**src/rtl/sram_slot_sched_if.sv**
```systemverilog
// Bus-side signals of the shared-SRAM slot scheduler.
// The master side drives requests and SRAM read data; the slave side is the scheduler.
interface sram_slot_sched_if;
   logic        snoop;
   logic        aux_req;
   logic        aux_we;
   logic [18:0] aux_addr;
   logic [7:0]  aux_wdata;
   logic [7:0]  sram_rd;
   logic        aux_ack;
   logic [7:0]  aux_rdata;
   logic        aux_sel;
   logic        aux_oe;
   logic        aux_nwe;
   logic        nAE;
   logic        nBE;
   logic [1:0]  phase;
   logic        lock;
   logic        aux_starved;
   logic        sync_err;

   modport master (
      output snoop, aux_req, aux_we, aux_addr, aux_wdata, sram_rd,
      input  aux_ack, aux_rdata, aux_sel, aux_oe, aux_nwe, nAE, nBE,
             phase, lock, aux_starved, sync_err
   );

   modport slave (
      input  snoop, aux_req, aux_we, aux_addr, aux_wdata, sram_rd,
      output aux_ack, aux_rdata, aux_sel, aux_oe, aux_nwe, nAE, nBE,
             phase, lock, aux_starved, sync_err
   );
endinterface

```
**src/rtl/sram_slot_sched.sv**
```systemverilog
// Time-division scheduler for the shared SRAM: 4-phase slot counter locked to the
// Gigatron CLK, /AE and /BE strobes, and aux requester access in the free half-cycle.
module sram_slot_sched #(
   parameter int unsigned LOCK_COUNT   = 4,
   parameter int unsigned STARVE_W     = 8,
   parameter int unsigned STARVE_LIMIT = 200
) (
   input logic              CLKx4,
   input logic              nRESET,
   input logic              CLK,
   sram_slot_sched_if.slave bus
);

   localparam int unsigned LCW = $clog2(LOCK_COUNT + 1);

   typedef enum logic [1:0] {S_IDLE, S_ADDR, S_STRB, S_DONE} state_e;

   logic                clk_meta_q, clk_sync_q, clk_prev_q;
   logic                clk_rise, wrap, grant;
   logic [1:0]          phase_q, phase_d;
   logic                nae_q, nae_d, nbe_q, nbe_d;
   logic [LCW-1:0]      lock_cnt_q, lock_cnt_d;
   logic                lock_q, lock_d;
   logic                sync_err_q, sync_err_d;
   logic [STARVE_W-1:0] starve_q, starve_d;
   logic                starved_q, starved_d;
   state_e              state_q, state_d;
   logic                sel_q, sel_d, oe_q, oe_d, nwe_q, nwe_d, ack_q, ack_d;
   logic                we_q, we_d;
   logic [7:0]          rdata_q, rdata_d;

   assign clk_rise = clk_sync_q & ~clk_prev_q;
   assign wrap     = (phase_q == 2'd3);
   assign grant    = wrap & lock_q & bus.aux_req & ~bus.snoop & (state_q == S_IDLE);

   // Phase counter and CLK lock. A phase-3 slot without a CLK edge (stopped or
   // stretched CLK) breaks the run of aligned edges, so lock falls as well.
   always_comb begin
      phase_d    = phase_q + 2'd1;
      lock_cnt_d = lock_cnt_q;
      sync_err_d = sync_err_q;
      if (clk_rise && !wrap) begin
         phase_d    = '0;
         lock_cnt_d = '0;
         if (lock_q) sync_err_d = 1'b1;
      end else if (wrap) begin
         if (!clk_rise)                          lock_cnt_d = '0;
         else if (lock_cnt_q != LCW'(LOCK_COUNT)) lock_cnt_d = lock_cnt_q + LCW'(1);
      end
      lock_d = (lock_cnt_d == LCW'(LOCK_COUNT));
      nae_d  = ~phase_d[1];
      nbe_d  = ~(phase_d[1] ^ phase_d[0]);
   end

   always_comb begin
      starve_d = starve_q;
      if (!bus.aux_req || grant)      starve_d = '0;
      else if (wrap && starve_q != '1) starve_d = starve_q + STARVE_W'(1);
      starved_d = starved_q | (starve_d > STARVE_W'(STARVE_LIMIT));
   end

   // Strobe outputs are registered one edge ahead of the slot they belong to,
   // so ack and the sel/oe release land together on entry to DONE (phase 2).
   always_comb begin
      state_d = state_q;
      sel_d   = sel_q;
      oe_d    = oe_q;
      nwe_d   = nwe_q;
      ack_d   = 1'b0;
      we_d    = we_q;
      rdata_d = rdata_q;
      if (state_q != S_IDLE && !lock_q) begin
         state_d = S_IDLE;
         sel_d   = 1'b0;
         oe_d    = 1'b0;
         nwe_d   = 1'b1;
      end else begin
         case (state_q)
            S_IDLE: if (grant) begin
               state_d = S_ADDR;
               sel_d   = 1'b1;
               oe_d    = bus.aux_we;
               we_d    = bus.aux_we;
            end
            S_ADDR: begin
               state_d = S_STRB;
               if (we_q) nwe_d = 1'b0;
            end
            S_STRB: begin
               state_d = S_DONE;
               nwe_d   = 1'b1;
               ack_d   = 1'b1;
               sel_d   = 1'b0;
               oe_d    = 1'b0;
               if (!we_q) rdata_d = bus.sram_rd;
            end
            default: state_d = S_IDLE;
         endcase
      end
   end

   always_ff @(posedge CLKx4 or negedge nRESET) begin
      if (!nRESET) begin
         clk_meta_q <= 1'b0;
         clk_sync_q <= 1'b0;
         clk_prev_q <= 1'b0;
         phase_q    <= '0;
         nae_q      <= 1'b1;
         nbe_q      <= 1'b1;
         lock_cnt_q <= '0;
         lock_q     <= 1'b0;
         sync_err_q <= 1'b0;
         starve_q   <= '0;
         starved_q  <= 1'b0;
         state_q    <= S_IDLE;
         sel_q      <= 1'b0;
         oe_q       <= 1'b0;
         nwe_q      <= 1'b1;
         ack_q      <= 1'b0;
         we_q       <= 1'b0;
         rdata_q    <= '0;
      end else begin
         clk_meta_q <= CLK;
         clk_sync_q <= clk_meta_q;
         clk_prev_q <= clk_sync_q;
         phase_q    <= phase_d;
         nae_q      <= nae_d;
         nbe_q      <= nbe_d;
         lock_cnt_q <= lock_cnt_d;
         lock_q     <= lock_d;
         sync_err_q <= sync_err_d;
         starve_q   <= starve_d;
         starved_q  <= starved_d;
         state_q    <= state_d;
         sel_q      <= sel_d;
         oe_q       <= oe_d;
         nwe_q      <= nwe_d;
         ack_q      <= ack_d;
         we_q       <= we_d;
         rdata_q    <= rdata_d;
      end
   end

   assign bus.phase       = phase_q;
   assign bus.nAE         = nae_q;
   assign bus.nBE         = nbe_q;
   assign bus.lock        = lock_q;
   assign bus.sync_err    = sync_err_q;
   assign bus.aux_starved = starved_q;
   assign bus.aux_sel     = sel_q;
   assign bus.aux_oe      = oe_q;
   assign bus.aux_nwe     = nwe_q;
   assign bus.aux_ack     = ack_q;
   assign bus.aux_rdata   = rdata_q;

endmodule

```
**src/flat_wrapper.sv**
```systemverilog
// flat-port wrapper written by rule: the top's interface ports become plain ports
module sram_slot_sched_flat 
#(
   parameter int unsigned LOCK_COUNT   = 4,
   parameter int unsigned STARVE_W     = 8,
   parameter int unsigned STARVE_LIMIT = 200
)
  (CLKx4, nRESET, CLK, bus_snoop, bus_aux_req, bus_aux_we, bus_aux_addr, bus_aux_wdata, bus_sram_rd, bus_aux_ack, bus_aux_rdata, bus_aux_sel, bus_aux_oe, bus_aux_nwe, bus_nAE, bus_nBE, bus_phase, bus_lock, bus_aux_starved, bus_sync_err);
  sram_slot_sched_if bus_i ();
  input logic CLKx4;
  input logic nRESET;
  input logic CLK;
  input wire logic [$bits(bus_i.snoop)-1:0] bus_snoop;
  input wire logic [$bits(bus_i.aux_req)-1:0] bus_aux_req;
  input wire logic [$bits(bus_i.aux_we)-1:0] bus_aux_we;
  input wire logic [$bits(bus_i.aux_addr)-1:0] bus_aux_addr;
  input wire logic [$bits(bus_i.aux_wdata)-1:0] bus_aux_wdata;
  input wire logic [$bits(bus_i.sram_rd)-1:0] bus_sram_rd;
  output wire logic [$bits(bus_i.aux_ack)-1:0] bus_aux_ack;
  output wire logic [$bits(bus_i.aux_rdata)-1:0] bus_aux_rdata;
  output wire logic [$bits(bus_i.aux_sel)-1:0] bus_aux_sel;
  output wire logic [$bits(bus_i.aux_oe)-1:0] bus_aux_oe;
  output wire logic [$bits(bus_i.aux_nwe)-1:0] bus_aux_nwe;
  output wire logic [$bits(bus_i.nAE)-1:0] bus_nAE;
  output wire logic [$bits(bus_i.nBE)-1:0] bus_nBE;
  output wire logic [$bits(bus_i.phase)-1:0] bus_phase;
  output wire logic [$bits(bus_i.lock)-1:0] bus_lock;
  output wire logic [$bits(bus_i.aux_starved)-1:0] bus_aux_starved;
  output wire logic [$bits(bus_i.sync_err)-1:0] bus_sync_err;
  assign bus_i.snoop = bus_snoop;
  assign bus_i.aux_req = bus_aux_req;
  assign bus_i.aux_we = bus_aux_we;
  assign bus_i.aux_addr = bus_aux_addr;
  assign bus_i.aux_wdata = bus_aux_wdata;
  assign bus_i.sram_rd = bus_sram_rd;
  assign bus_aux_ack = bus_i.aux_ack;
  assign bus_aux_rdata = bus_i.aux_rdata;
  assign bus_aux_sel = bus_i.aux_sel;
  assign bus_aux_oe = bus_i.aux_oe;
  assign bus_aux_nwe = bus_i.aux_nwe;
  assign bus_nAE = bus_i.nAE;
  assign bus_nBE = bus_i.nBE;
  assign bus_phase = bus_i.phase;
  assign bus_lock = bus_i.lock;
  assign bus_aux_starved = bus_i.aux_starved;
  assign bus_sync_err = bus_i.sync_err;
  sram_slot_sched #(.LOCK_COUNT(LOCK_COUNT), .STARVE_W(STARVE_W), .STARVE_LIMIT(STARVE_LIMIT)) u_core (.CLKx4(CLKx4), .nRESET(nRESET), .CLK(CLK), .bus(bus_i));
endmodule
```
**config.mk**
```make
export PLATFORM = ihp-sg13g2
export DESIGN_NAME = sram_slot_sched_flat
export DESIGN_NICKNAME = d
export VERILOG_FILES = /design/src/rtl/sram_slot_sched_if.sv /design/src/rtl/sram_slot_sched.sv /design/src/flat_wrapper.sv
export SDC_FILE = /design/constraint.sdc
export NUM_CORES = 1
export LEC_CHECK = 0
export BUFFER_PORTS_ARGS = -buffer_cell sg13g2_buf_4
export CAP_MARGIN = 20
export CORE_ASPECT_RATIO = 2
export CORE_MARGIN = 24
export CORE_UTILIZATION = 35
export CTS_CLUSTER_SIZE = 7
export DETAILED_ROUTE_END_ITERATION = 10
export SYNTH_ARGS = -nofsm -noshare
export SYNTH_HDL_FRONTEND = slang
export SYNTH_SLANG_ARGS = --single-unit
```
**constraint.sdc**
```tcl
create_clock -name CLKx4 -period 2.5 [get_ports CLKx4]
set_input_delay 0.25 -clock CLKx4 [delete_from_list [all_inputs] [get_ports CLKx4]]
set_output_delay 0.25 -clock CLKx4 [all_outputs]
set_load 0.05 [all_outputs]
```
## Yosys cells after proc, flatten, opt, wreduce, memory -nomap -nowiden

Index checks and enable logic that the tools add are counted.

- Bits of input ports: 41
- Word-level logic and storage cells: 80
- Flip-flop bits (word level): 36

- Magnitude comparators: 1
- Mux-type cells: 21
- Bitwise gates (word level): 13
- Reductions and logical operators: 16
- Equality and inequality tests: 8
- Add/sub/neg operators: 3

Operator list:

| cell | number |
|---|---|
| $mux 8 | 2 |
| $mux 3 | 4 |
| $add 8x1->8 const B | 1 |
| $gt 8x8->1 const B | 1 |
| $mux 1 | 8 |
| $ne 8x8->1 const B | 1 |
| $mux 2 | 3 |
| $not 1->1 | 6 |
| $pmux 1 s2 | 3 |
| $pmux 2 s3 | 1 |
| $reduce_and 2->1 | 3 |
| $reduce_and 3->1 | 2 |
| $reduce_bool 3->1 | 2 |
| $and 1x1->1 | 5 |
| $eq 2x2->1 const B | 2 |
| $add 3x1->3 const B | 1 |
| $eq 3x3->1 const B | 1 |
| $logic_and 1x1->1 | 3 |
| $logic_not 1->1 | 3 |
| $ne 3x1->1 const B | 1 |
| $ne 3x2->1 const B | 1 |
| $ne 3x3->1 const B | 1 |
| $add 2x1->2 const B | 1 |
| $eq 2x1->1 const B | 1 |
| 5 further kinds | 5 |

## Longest topological paths before layout

Gate-level depths: netlist of the first run.

- Depth after elaboration: 9
- Gate-level depth with buffers: 5
- Mapped depth without buffers: 4

## Worst setup path after synthesis of the first run

No wires, ideal clock.

- Kind: reg-to-reg
- Start point: reg u_core.phase_q[0] (netlist: u_core.bus.phase[0])
- End point: reg u_core.starved_q (netlist: u_core.bus.aux_starved)
- Path buffers: 0
- Arrival time: 0.931 ns
- Stages on the path, launching flop included: 5
- Clock period less this slack: 1.054 ns
- Setup slack: 1.446 ns
- Data required time: 2.377 ns
- Library setup time: 0.123 ns
- Path through: dfrbpq_1 -> nand3_1 -> or4_1 -> a22oi_1 -> o21ai_1

- Cells in the longest elaborated chain, start to end: 9
- Elaborated cells between the ends (all ways): 11

Ends and longest elaborated chain:

| element | RTL line | source |
|---|---|---|
| from (decl) | sram_slot_sched.sv:20 | `logic [1:0] phase_q, phase_d;` |
| from (signal assigned) | sram_slot_sched.sv:126 | `phase_q <= phase_d;` |
| $eq 2x2->1 * | sram_slot_sched.sv:33 | `assign wrap = (phase_q == 2'd3);` |
| $and 1x1->1 (4 in a row) | sram_slot_sched.sv:34 | `assign grant = wrap & lock_q & bus.aux_req & ~bus.snoop & (state_q == S_IDLE);` |
| $logic_or 1x1->1 | sram_slot_sched.sv:57 | `if (!bus.aux_req \|\| grant) starve_d = '0;` |
| $mux 8 * | sram_slot_sched.sv:57 |  |
| $gt 8x8->1 * | sram_slot_sched.sv:59 | `starved_d = starved_q \| (starve_d > STARVE_W'(STARVE_LIMIT));` |
| $or 1x1->1 * | sram_slot_sched.sv:59 |  |
| via u_core.starved_d | sram_slot_sched.sv:26 | `logic starved_q, starved_d;` |
| to (signal assigned) | sram_slot_sched.sv:133 | `starved_q <= starved_d;` |
| to (decl) | sram_slot_sched.sv:26 |  |

The timed path passes the listed nets; every way through them passes the cells marked *.
A chain may end at the register's enable or synchronous reset.

## Worst setup path in the final report of the first run

- Start point: reg u_core.phase_q[1] (netlist: u_core.bus.phase[1])
- End point: reg u_core.starve_q[2]

- Cells in the longest elaborated chain, start to end: 7
- Elaborated cells between the ends (all ways): 9

Ends and longest elaborated chain:

| element | RTL line | source |
|---|---|---|
| $eq 2x2->1 * | sram_slot_sched.sv:33 |  |
| $and 1x1->1 (4 in a row) | sram_slot_sched.sv:34 |  |
| $logic_or 1x1->1 | sram_slot_sched.sv:57 |  |
| $mux 8 * | sram_slot_sched.sv:57 |  |
| via u_core.starve_d[2] | sram_slot_sched.sv:25 | `logic [STARVE_W-1:0] starve_q, starve_d;` |
| to (signal assigned) | sram_slot_sched.sv:132 | `starve_q <= starve_d;` |
| to (decl) | sram_slot_sched.sv:25 |  |

Marks and branches as above.

==> impl_metrics.prom, run 1 <==
# TYPE chip_impl_metric gauge
chip_impl_info{name="start_kind",value="flip-flop"} 1
chip_impl_metric{name="yosys_warning_total",unit=""} 1
chip_impl_metric{name="setup.reg_to_reg.worst_slack",unit="ps"} 1460
chip_impl_metric{name="chip_width",unit="um"} 111
chip_impl_metric{name="whs_path_depth",unit=""} 1
chip_impl_metric{name="yosysUniqueCellTypes",unit=""} 27
chip_impl_info{name="post_synth_top_cells",value="36 x dfrbpq_1, 12 x nand2_1, 10 x inv_1, 10 x nor2_1, 8 x mux2_1"} 1
chip_impl_metric{name="cts_max_level",unit=""} 3
chip_impl_metric{name="hold_viol",unit=""} 0
chip_impl_metric{name="finalSetupViolations",unit=""} 0
chip_impl_metric{name="remaining_drcs",unit=""} 0
chip_impl_metric{name="cts-hold-fix-buffers",unit=""} 0
chip_impl_metric{name="row_count",unit=""} 32
chip_impl_metric{name="worst_ep_required_time",unit="ps"} 2600
chip_impl_metric{name="port-buffer-count",unit=""} 32
chip_impl_metric{name="drt_first_pass_iters",unit=""} 4
chip_impl_metric{name="n_tap_cell",unit=""} 0
chip_impl_metric{name="drv_slew",unit=""} 0
chip_impl_metric{name="grt-ovfl-total",unit=""} 0
chip_impl_metric{name="routed_wire_per_std_cell",unit="um"} 27.5
chip_impl_info{name="path_class",value="reg2reg"} 1
chip_impl_metric{name="final_min_period_over_clock_period",unit="%"} 41.7
chip_impl_metric{name="syn2layout_area_growth",unit="%"} 23.1
chip_impl_metric{name="avgSynthCellArea",unit="sq um"} 20.2
chip_impl_metric{name="dp_cells",unit=""} 174
chip_impl_metric{name="detail_route.vias_per_cell",unit=""} 5.96
chip_impl_info{name="min-delay-start",value="CLK"} 1
chip_impl_info{name="prevailing_post_synth_register_cell",value="dfrbpq_1"} 1
chip_impl_info{name="crit_path_end_kind",value="flip-flop"} 1
chip_impl_metric{name="cts_made_buffers",unit=""} 9
chip_impl_metric{name="syn-instance-count",unit=""} 138
chip_impl_info{name="post_synth_main_area_contributors",value="dfrbpq_1 63%, mux2_1 5.2%, nand2_1 3.1%, nor2_1 2.6%, a21o_1 2.3%"} 1
chip_impl_info{name="worstHoldEndpoint",value="u_core.clk_meta_q"} 1
chip_impl_metric{name="worst_hold_slack",unit="ps"} 115
chip_impl_metric{name="power.leakage",unit="uW"} 0.279
chip_impl_metric{name="standard_cell_area_after_detailed_placement",unit="sq um"} 3290
chip_impl_metric{name="dieArea",unit="sq um"} 19400
chip_impl_metric{name="grt_antenna_before_repair",unit=""} 0
chip_impl_metric{name="largest_net_degree_at_the_start_of_global_routing",unit=""} 9
chip_impl_metric{name="post_cts_resized",unit=""} 0
chip_impl_metric{name="boundaryPins",unit=""} 60
chip_impl_metric{name="drt_wl_total",unit="um"} 5140
chip_impl_metric{name="fin_skew",unit="ps"} 2.93
chip_impl_info{name="cts_root_buffer",value="buf_4"} 1
chip_impl_metric{name="post_layout_instance_count_excluding_filler_cells",unit=""} 187
chip_impl_metric{name="cts.sinks",unit=""} 36
chip_impl_metric{name="ys_seq_elements",unit=""} 36
chip_impl_metric{name="core_area",unit="sq um"} 7610
chip_impl_metric{name="synth_top_area_share",unit="%"} 63.1
chip_impl_info{name="worst_hold_path_type",value="in2reg"} 1
chip_impl_metric{name="relSlewSlack",unit="%"} 90.7
chip_impl_info{name="synth_most_common_cell",value="dfrbpq_1"} 1
chip_impl_metric{name="netlist_area",unit="sq um"} 2790
chip_impl_metric{name="finish.net_count",unit=""} 226
chip_impl_metric{name="dp_hpwl",unit="um"} 4130
chip_impl_metric{name="design_area",unit="sq um"} 3440
chip_impl_metric{name="cp_arrival",unit="ps"} 1140
chip_impl_metric{name="synth_seq_area_share",unit="%"} 63.1
chip_impl_metric{name="via_count",unit=""} 1115
chip_impl_metric{name="global_route.usage.total",unit="%"} 4.02
chip_impl_metric{name="drv.max_cap_violation_count",unit=""} 0
chip_impl_metric{name="ctsLongestPathBuffers",unit=""} 2
chip_impl_info{name="critical_register_to_register_path_endpoint",value="u_core.starve_q[2]"} 1
chip_impl_metric{name="grt_pass1_wl",unit="um"} 8110
chip_impl_metric{name="number_of_max_fanout_violations_in_the_final_report",unit=""} 0
chip_impl_metric{name="initial_utilization",unit="%"} 36.7
chip_impl_metric{name="cts_post_setup_buffers_inserted",unit=""} 0
chip_impl_info{name="clock_tree_from_tritoncts",value="built"} 1
chip_impl_metric{name="power-per-cell-area",unit="nW/um^2"} 353
chip_impl_info{name="worstReg2RegStart",value="u_core.bus.phase[1]"} 1
chip_impl_metric{name="clkSlewWorstSetupHoldPaths",unit="ps"} 40
chip_impl_metric{name="ir_worst_vdd",unit="uV"} 3290
chip_impl_metric{name="reg2reg_depth",unit=""} 4
chip_impl_metric{name="drt-initial-drc-count",unit=""} 85
chip_impl_metric{name="max_freq",unit="MHz"} 959
chip_impl_metric{name="postRouteAntennaNets",unit=""} 0
chip_impl_info{name="rsz_0062_raised_after_global_routing",value="no"} 1
chip_impl_metric{name="crit_path_max_fanout",unit=""} 8
chip_impl_metric{name="antenna_cells_inserted",unit=""} 0
chip_impl_info{name="synth_area_leader_cell",value="dfrbpq_1"} 1
chip_impl_metric{name="gpl.final_weighted_congestion",unit=""} 0.527
chip_impl_metric{name="final_period_minus_worst_setup_slack",unit="ps"} 1040
chip_impl_metric{name="worstMarginPinSlew",unit="ps"} 233
chip_impl_metric{name="clkLatencyLatePin",unit="ps"} 220
chip_impl_info{name="outcome",value="finished clean"} 1
chip_impl_metric{name="die_h",unit="um"} 174
chip_impl_metric{name="post_route_cells_drive_above_1_share",unit="%"} 23.5
chip_impl_metric{name="first_global_vias",unit=""} 1160
chip_impl_metric{name="synth_fp_nets",unit=""} 179
chip_impl_metric{name="aggregate_negative_setup_slack",unit="ps"} 0
final cells by class:
class / count / area (sq um)
fill: 458 / 4170
sequential: 36 / 1760
multi-input combinational: 91 / 967
timing repair buffer: 37 / 501
clock buffer: 9 / 131
inverter: 10 / 54.4
clock inverter: 4 / 21.8
cell families after synthesis:
logic type,Yosys count,synth area share [%]
compound gates,19,6.95
xor+xnor,5,2.60
buf+inv,11,2.27
flops,36,63.1
mux,8,5.19
simple gates,59,19.9
worst max-delay path, cell delays in order (launching register included):
cell	delay, ps
dfrbpq_1	280
nand3_1	200
a21oi_1	220
a21o_1	160
a21oi_1	60
how the worst max path moves through the flow:
stage	startpoint	slack (ps)	cells past startpoint	endpoint
3_5_place_dp	u_core.bus.phase[1]	1480	4	u_core.bus.aux_starved
4_1_cts	u_core.bus.phase[1]	1470	4	u_core.bus.aux_starved
3_3_place_gp	u_core.bus.phase[1]	1490	4	u_core.bus.aux_starved
5_1_grt	u_core.bus.phase[1]	1400	4	u_core.starve_q[2]
6_report	u_core.bus.phase[1]	1460	4	u_core.starve_q[2]
2_1_floorplan	u_core.bus.phase[0]	1450	4	u_core.bus.aux_starved
per-stage QoR:
step                      util (%)  setup slack, ps  power (uW)
after floorplan                  -             1450         903
after global placement        43.2             1490         959
after detailed placement      43.2             1480         963
after CTS                     45.2             1470        1220
after global routing          45.2             1400        1260
final                         45.2             1460        1210
layer usage:
layer	share of wire, %	GRT usage (%)	wire [um]
Metal2	64	11.6	3270
Metal3	35	5.19	1810
Metal4	1.1	0	58
Metal5	0	0	0
flip-flops by register name (all words and copies together) (netlist names), 2 cells and up:
signal,count
u_core.starve_q,8
u_core.bus.aux_rdata,8
u_core.bus.phase,2
u_core.state_q,2
u_core.lock_cnt_q,3
report_power, final:
group | switching, uW | internal, uW | total (uW)
clock | 127 | 136 | 263
combinational | 69.6 | 44.8 | 114
sequential | 21.3 | 816 | 837
total | 218 | 997 | 1210
cells in the final DEF (no fill, tap or decap), types with 2 or more instances in the layout:
master,netlist,final
a21o_1,5,5
nand2_1,12,12
dfrbpq_1,36,36
buf_4,0,41
nand4_1,4,4
or4_1,2,2
a21oi_1,6,6
and2_1,2,2
a22oi_1,2,2
and4_1,3,3
nor2_2,2,2
nand2b_1,4,4
nand3_1,5,5
nor2b_1,2,2
nor3_1,5,5
o21ai_1,6,6
mux2_1,8,8
xnor2_1,4,4
and3_1,3,3
inv_1,10,14
buf_1,0,5
nor2_1,10,10
No activity file was read; power rests on OpenSTA's default activity.
==> inputs of run 2 (changes only) <==
- ABC_AREA: unset -> 1
- clock period: 2.5 -> 1 ns (I/O delays scaled with it)
==> impl_metrics.prom, run 2 <==
# TYPE chip_impl_metric gauge
chip_impl_info{name="gr_peak_layer",value="Metal2"} 1
chip_impl_metric{name="gpl.final_weighted_congestion",unit=""} 0.547
chip_impl_metric{name="synth_mux_area_share",unit="%"} 5.29
chip_impl_metric{name="ys_seq_elements",unit=""} 36
chip_impl_metric{name="post_route_cells_drive_above_1_share",unit="%"} 26.3
chip_impl_metric{name="worst_hold_slack",unit="ps"} 64.6
chip_impl_metric{name="timing.final.ws_setup",unit="ps"} -39.8
chip_impl_metric{name="dp_hpwl",unit="um"} 3970
chip_impl_metric{name="globalRoutemetal2Util",unit="%"} 10.7
chip_impl_info{name="synth_area_leader_cell",value="dfrbpq_1"} 1
chip_impl_info{name="start_kind",value="flip-flop"} 1
chip_impl_metric{name="syn-instance-count",unit=""} 146
chip_impl_metric{name="port-buffer-count",unit=""} 32
chip_impl_metric{name="global_route.usage.total",unit="%"} 3.90
chip_impl_info{name="violations_in_the_final_reports",value="negative setup slack"} 1
chip_impl_metric{name="drv_slew",unit=""} 0
chip_impl_metric{name="ir_worst_vdd",unit="uV"} 6460
chip_impl_metric{name="routed_wire_per_std_cell",unit="um"} 21.7
chip_impl_info{name="clock_tree_from_tritoncts",value="built"} 1
chip_impl_metric{name="detail_route.vias_per_cell",unit=""} 5.06
chip_impl_info{name="rsz_0062_raised_after_global_routing",value="yes"} 1
chip_impl_metric{name="ctsLongestPathBuffers",unit=""} 2
chip_impl_metric{name="relSlewSlack",unit="%"} 91.5
chip_impl_metric{name="worst_ep_required_time",unit="ps"} 1110
chip_impl_metric{name="die_h",unit="um"} 173
chip_impl_info{name="layout.cells.most_common",value="buf_4"} 1
chip_impl_metric{name="synth-compound-area-share",unit="%"} 4.56
chip_impl_metric{name="power-per-cell-area",unit="nW/um^2"} 846
chip_impl_metric{name="cp_arrival",unit="ps"} 1150
chip_impl_metric{name="drv.max_cap_violation_count",unit=""} 0
chip_impl_metric{name="finish.net_count",unit=""} 264
chip_impl_metric{name="antenna_cells_inserted",unit=""} 0
chip_impl_metric{name="synth_seq_area_share",unit="%"} 64.3
chip_impl_info{name="synth_most_common_cell",value="dfrbpq_1"} 1
chip_impl_metric{name="metal4RoutedLength",unit="um"} 42
chip_impl_metric{name="grt_antenna_before_repair",unit=""} 0
chip_impl_metric{name="chip_width",unit="um"} 111
chip_impl_metric{name="route.layer.metal2.wl",unit="um"} 2860
chip_impl_metric{name="final_min_period_over_clock_period",unit="%"} 104
chip_impl_metric{name="netlist_area",unit="sq um"} 2740
chip_impl_metric{name="largest_net_degree_at_the_start_of_global_routing",unit=""} 9
chip_impl_metric{name="clkSlewWorstSetupHoldPaths",unit="ps"} 40
chip_impl_info{name="outcome",value="finished, violations left"} 1
chip_impl_metric{name="crit_path_max_fanout",unit=""} 7
chip_impl_metric{name="drt_first_pass_iters",unit=""} 4
chip_impl_info{name="path_class",value="reg2reg"} 1
chip_impl_info{name="worst_hold_path_type",value="in2reg"} 1
chip_impl_metric{name="remaining_drcs",unit=""} 0
chip_impl_metric{name="final_period_minus_worst_setup_slack",unit="ps"} 1040
chip_impl_metric{name="first_global_vias",unit=""} 1168
chip_impl_metric{name="boundaryPins",unit=""} 60
chip_impl_metric{name="drt-initial-drc-count",unit=""} 69
chip_impl_metric{name="drt_wl_total",unit="um"} 4940
chip_impl_metric{name="core_area",unit="sq um"} 7550
chip_impl_metric{name="via_count",unit=""} 1153
chip_impl_metric{name="clkLatencyLatePin",unit="ps"} 220
chip_impl_metric{name="number_of_max_fanout_violations_in_the_final_report",unit=""} 0
chip_impl_metric{name="dieArea",unit="sq um"} 19200
chip_impl_metric{name="syn2layout_area_growth",unit="%"} 34.1
chip_impl_info{name="synth_comb_area_leader",value="simple AND/OR/NAND/NOR gates"} 1
chip_impl_metric{name="hold_viol",unit=""} 0
chip_impl_info{name="prevailing_post_synth_register_cell",value="dfrbpq_1"} 1
chip_impl_metric{name="gr-usage-metal4",unit="%"} 0
chip_impl_metric{name="grt_use_metal3",unit="%"} 5.49
chip_impl_metric{name="cts_made_buffers",unit=""} 9
chip_impl_metric{name="cts.sinks",unit=""} 36
chip_impl_metric{name="fin_skew",unit="ps"} 5.72
chip_impl_metric{name="synthSimpleGateAreaFrac",unit="%"} 20.0
chip_impl_metric{name="design_area",unit="sq um"} 3680
chip_impl_info{name="final_cell_mix",value="41 x buf_4, 33 x buf_1, 33 x dfrbpq_1, 28 x inv_1, 16 x nand2_1"} 1
chip_impl_info{name="cts_root_buffer",value="buf_4"} 1
chip_impl_metric{name="standard_cell_area_after_detailed_placement",unit="sq um"} 3450
chip_impl_metric{name="initial_utilization",unit="%"} 36.3
chip_impl_metric{name="synth_top_area_share",unit="%"} 64.3
chip_impl_metric{name="yosysUniqueCellTypes",unit=""} 21
chip_impl_metric{name="yosys_warning_total",unit=""} 1
chip_impl_metric{name="avgSynthCellArea",unit="sq um"} 18.8
chip_impl_metric{name="utilization",unit="%"} 48.7
chip_impl_metric{name="worstMarginPinSlew",unit="ps"} 213
chip_impl_metric{name="finalSetupViolations",unit=""} 1
chip_impl_info{name="post_synth_top_cells",value="36 x dfrbpq_1, 24 x inv_1, 19 x nand2_1, 11 x nor2_1, 9 x nand3_1"} 1
chip_impl_metric{name="postRouteAntennaNets",unit=""} 0
chip_impl_metric{name="grt_pass1_wl",unit="um"} 7740
chip_impl_metric{name="grt-ovfl-total",unit=""} 0
chip_impl_metric{name="cts_max_level",unit=""} 3
chip_impl_info{name="post_synth_main_area_contributors",value="dfrbpq_1 64%, mux2_1 5.3%, nand2_1 5.0%, inv_1 4.8%, nand3_1 3.0%"} 1
chip_impl_metric{name="max_freq",unit="MHz"} 962
chip_impl_metric{name="n_tap_cell",unit=""} 0
chip_impl_metric{name="row_count",unit=""} 32
chip_impl_info{name="crit_path_end_kind",value="flip-flop"} 1
chip_impl_metric{name="synth_fp_nets",unit=""} 187
chip_impl_metric{name="metal3_wirelength",unit="um"} 2040
chip_impl_metric{name="synthXorXnorAreaFrac",unit="%"} 1.06
chip_impl_metric{name="power.leakage",unit="uW"} 0.262
run 2: cell types whose count changed in the layout (fill, tap and decap cells not counted), sizes merged, moves of 3 or more:
cell / previous run / this run
xnor2: 4 / 1
nand3: 5 / 9
buf: 46 / 77
a21o: 5 / 0
and4: 3 / 0
nor2b: 2 / 8
nand4: 4 / 0
inv: 14 / 28
nor3: 5 / 2
nand2: 13 / 21
run 2: per-stage QoR:
step / setup TNS [ps] / instances / worst slack, ps / power, uW
after floorplan: -53.7 / 146 / -53.7 / 2250
after global placement: -8.31 / 208 / -8.31 / 2410
after detailed placement: -26.0 / 208 / -26.0 / 2410
after CTS: -49.8 / 225 / -49.8 / 3130
after global routing: -161 / 228 / -139 / 3220
final: -39.8 / 228 / -39.8 / 3110
run 2: where the power goes:
group	switching, uW	internal (uW)
Combinational	198	148
Sequential	28.8	2020
Clock	339	375
run 2: cell families (layout without fill, tap and decap cells):
| kind of cell | count (synthesis) | count (layout) |
|---|---|---|
| buffers and inverters | 24 | 106 |
| muxes | 8 | 8 |
| AOI/OAI and AO/OA | 13 | 13 |
| xor gates and xnor gates | 2 | 2 |
| DFF | 36 | 36 |
| and+or+nand+nor | 63 | 63 |
run 2: worst max-delay path, cell delays in order (launching register included):
cell	delay, ps
dfrbpq_2	190
buf_1	80
nand3_1	50
nor2_2	40
nor2b_2	120
nor2b_1	130
nand2_1	60
nand3_1	50
nand2_1	70
nand2_1	40
nand2_1	50
nand2_1	30
run 2: final cells by class:
class | count | area [sq um]
inverter | 24 | 131
clock inverter | 4 | 21.8
timing repair buffer | 66 | 740
clock buffer | 12 | 152
multi-input combinational | 86 | 864
fill | 449 | 3870
sequential | 36 | 1770
run 2: repair_timing:
item	CTS	global route
setup buffers	0	3
hold endpoints to repair	1	0
gates resized for setup	1	3
endpoints found under the setup margin	1	3
pin swaps	0	5
hold buffers	1	0
run 2: path summary, 6_finish.rpt:
path,from,endpoint,slack (ps),depth (start not counted)
worst max-delay path,u_core.bus.phase[0],u_core.bus.aux_starved,-40,11
worst min-delay path,bus_aux_we,u_core.we_q,60,3
worst max register to register,u_core.bus.phase[0],u_core.bus.aux_starved,-40,11
worst min register to register,u_core.clk_meta_q,u_core.clk_sync_q,200,0
max in group asynchronous,nRESET,u_core.state_q[1],620,3
min in group asynchronous,nRESET,u_core.starve_q[4],80,1
run 2: layer usage:
layer | vias to the layer above | part of all wire [%]
Metal5 | - | 0
Metal2 | 485 | 58
Metal4 | 0 | 0.85
Metal1 | 658 | -
Metal3 | 10 | 41
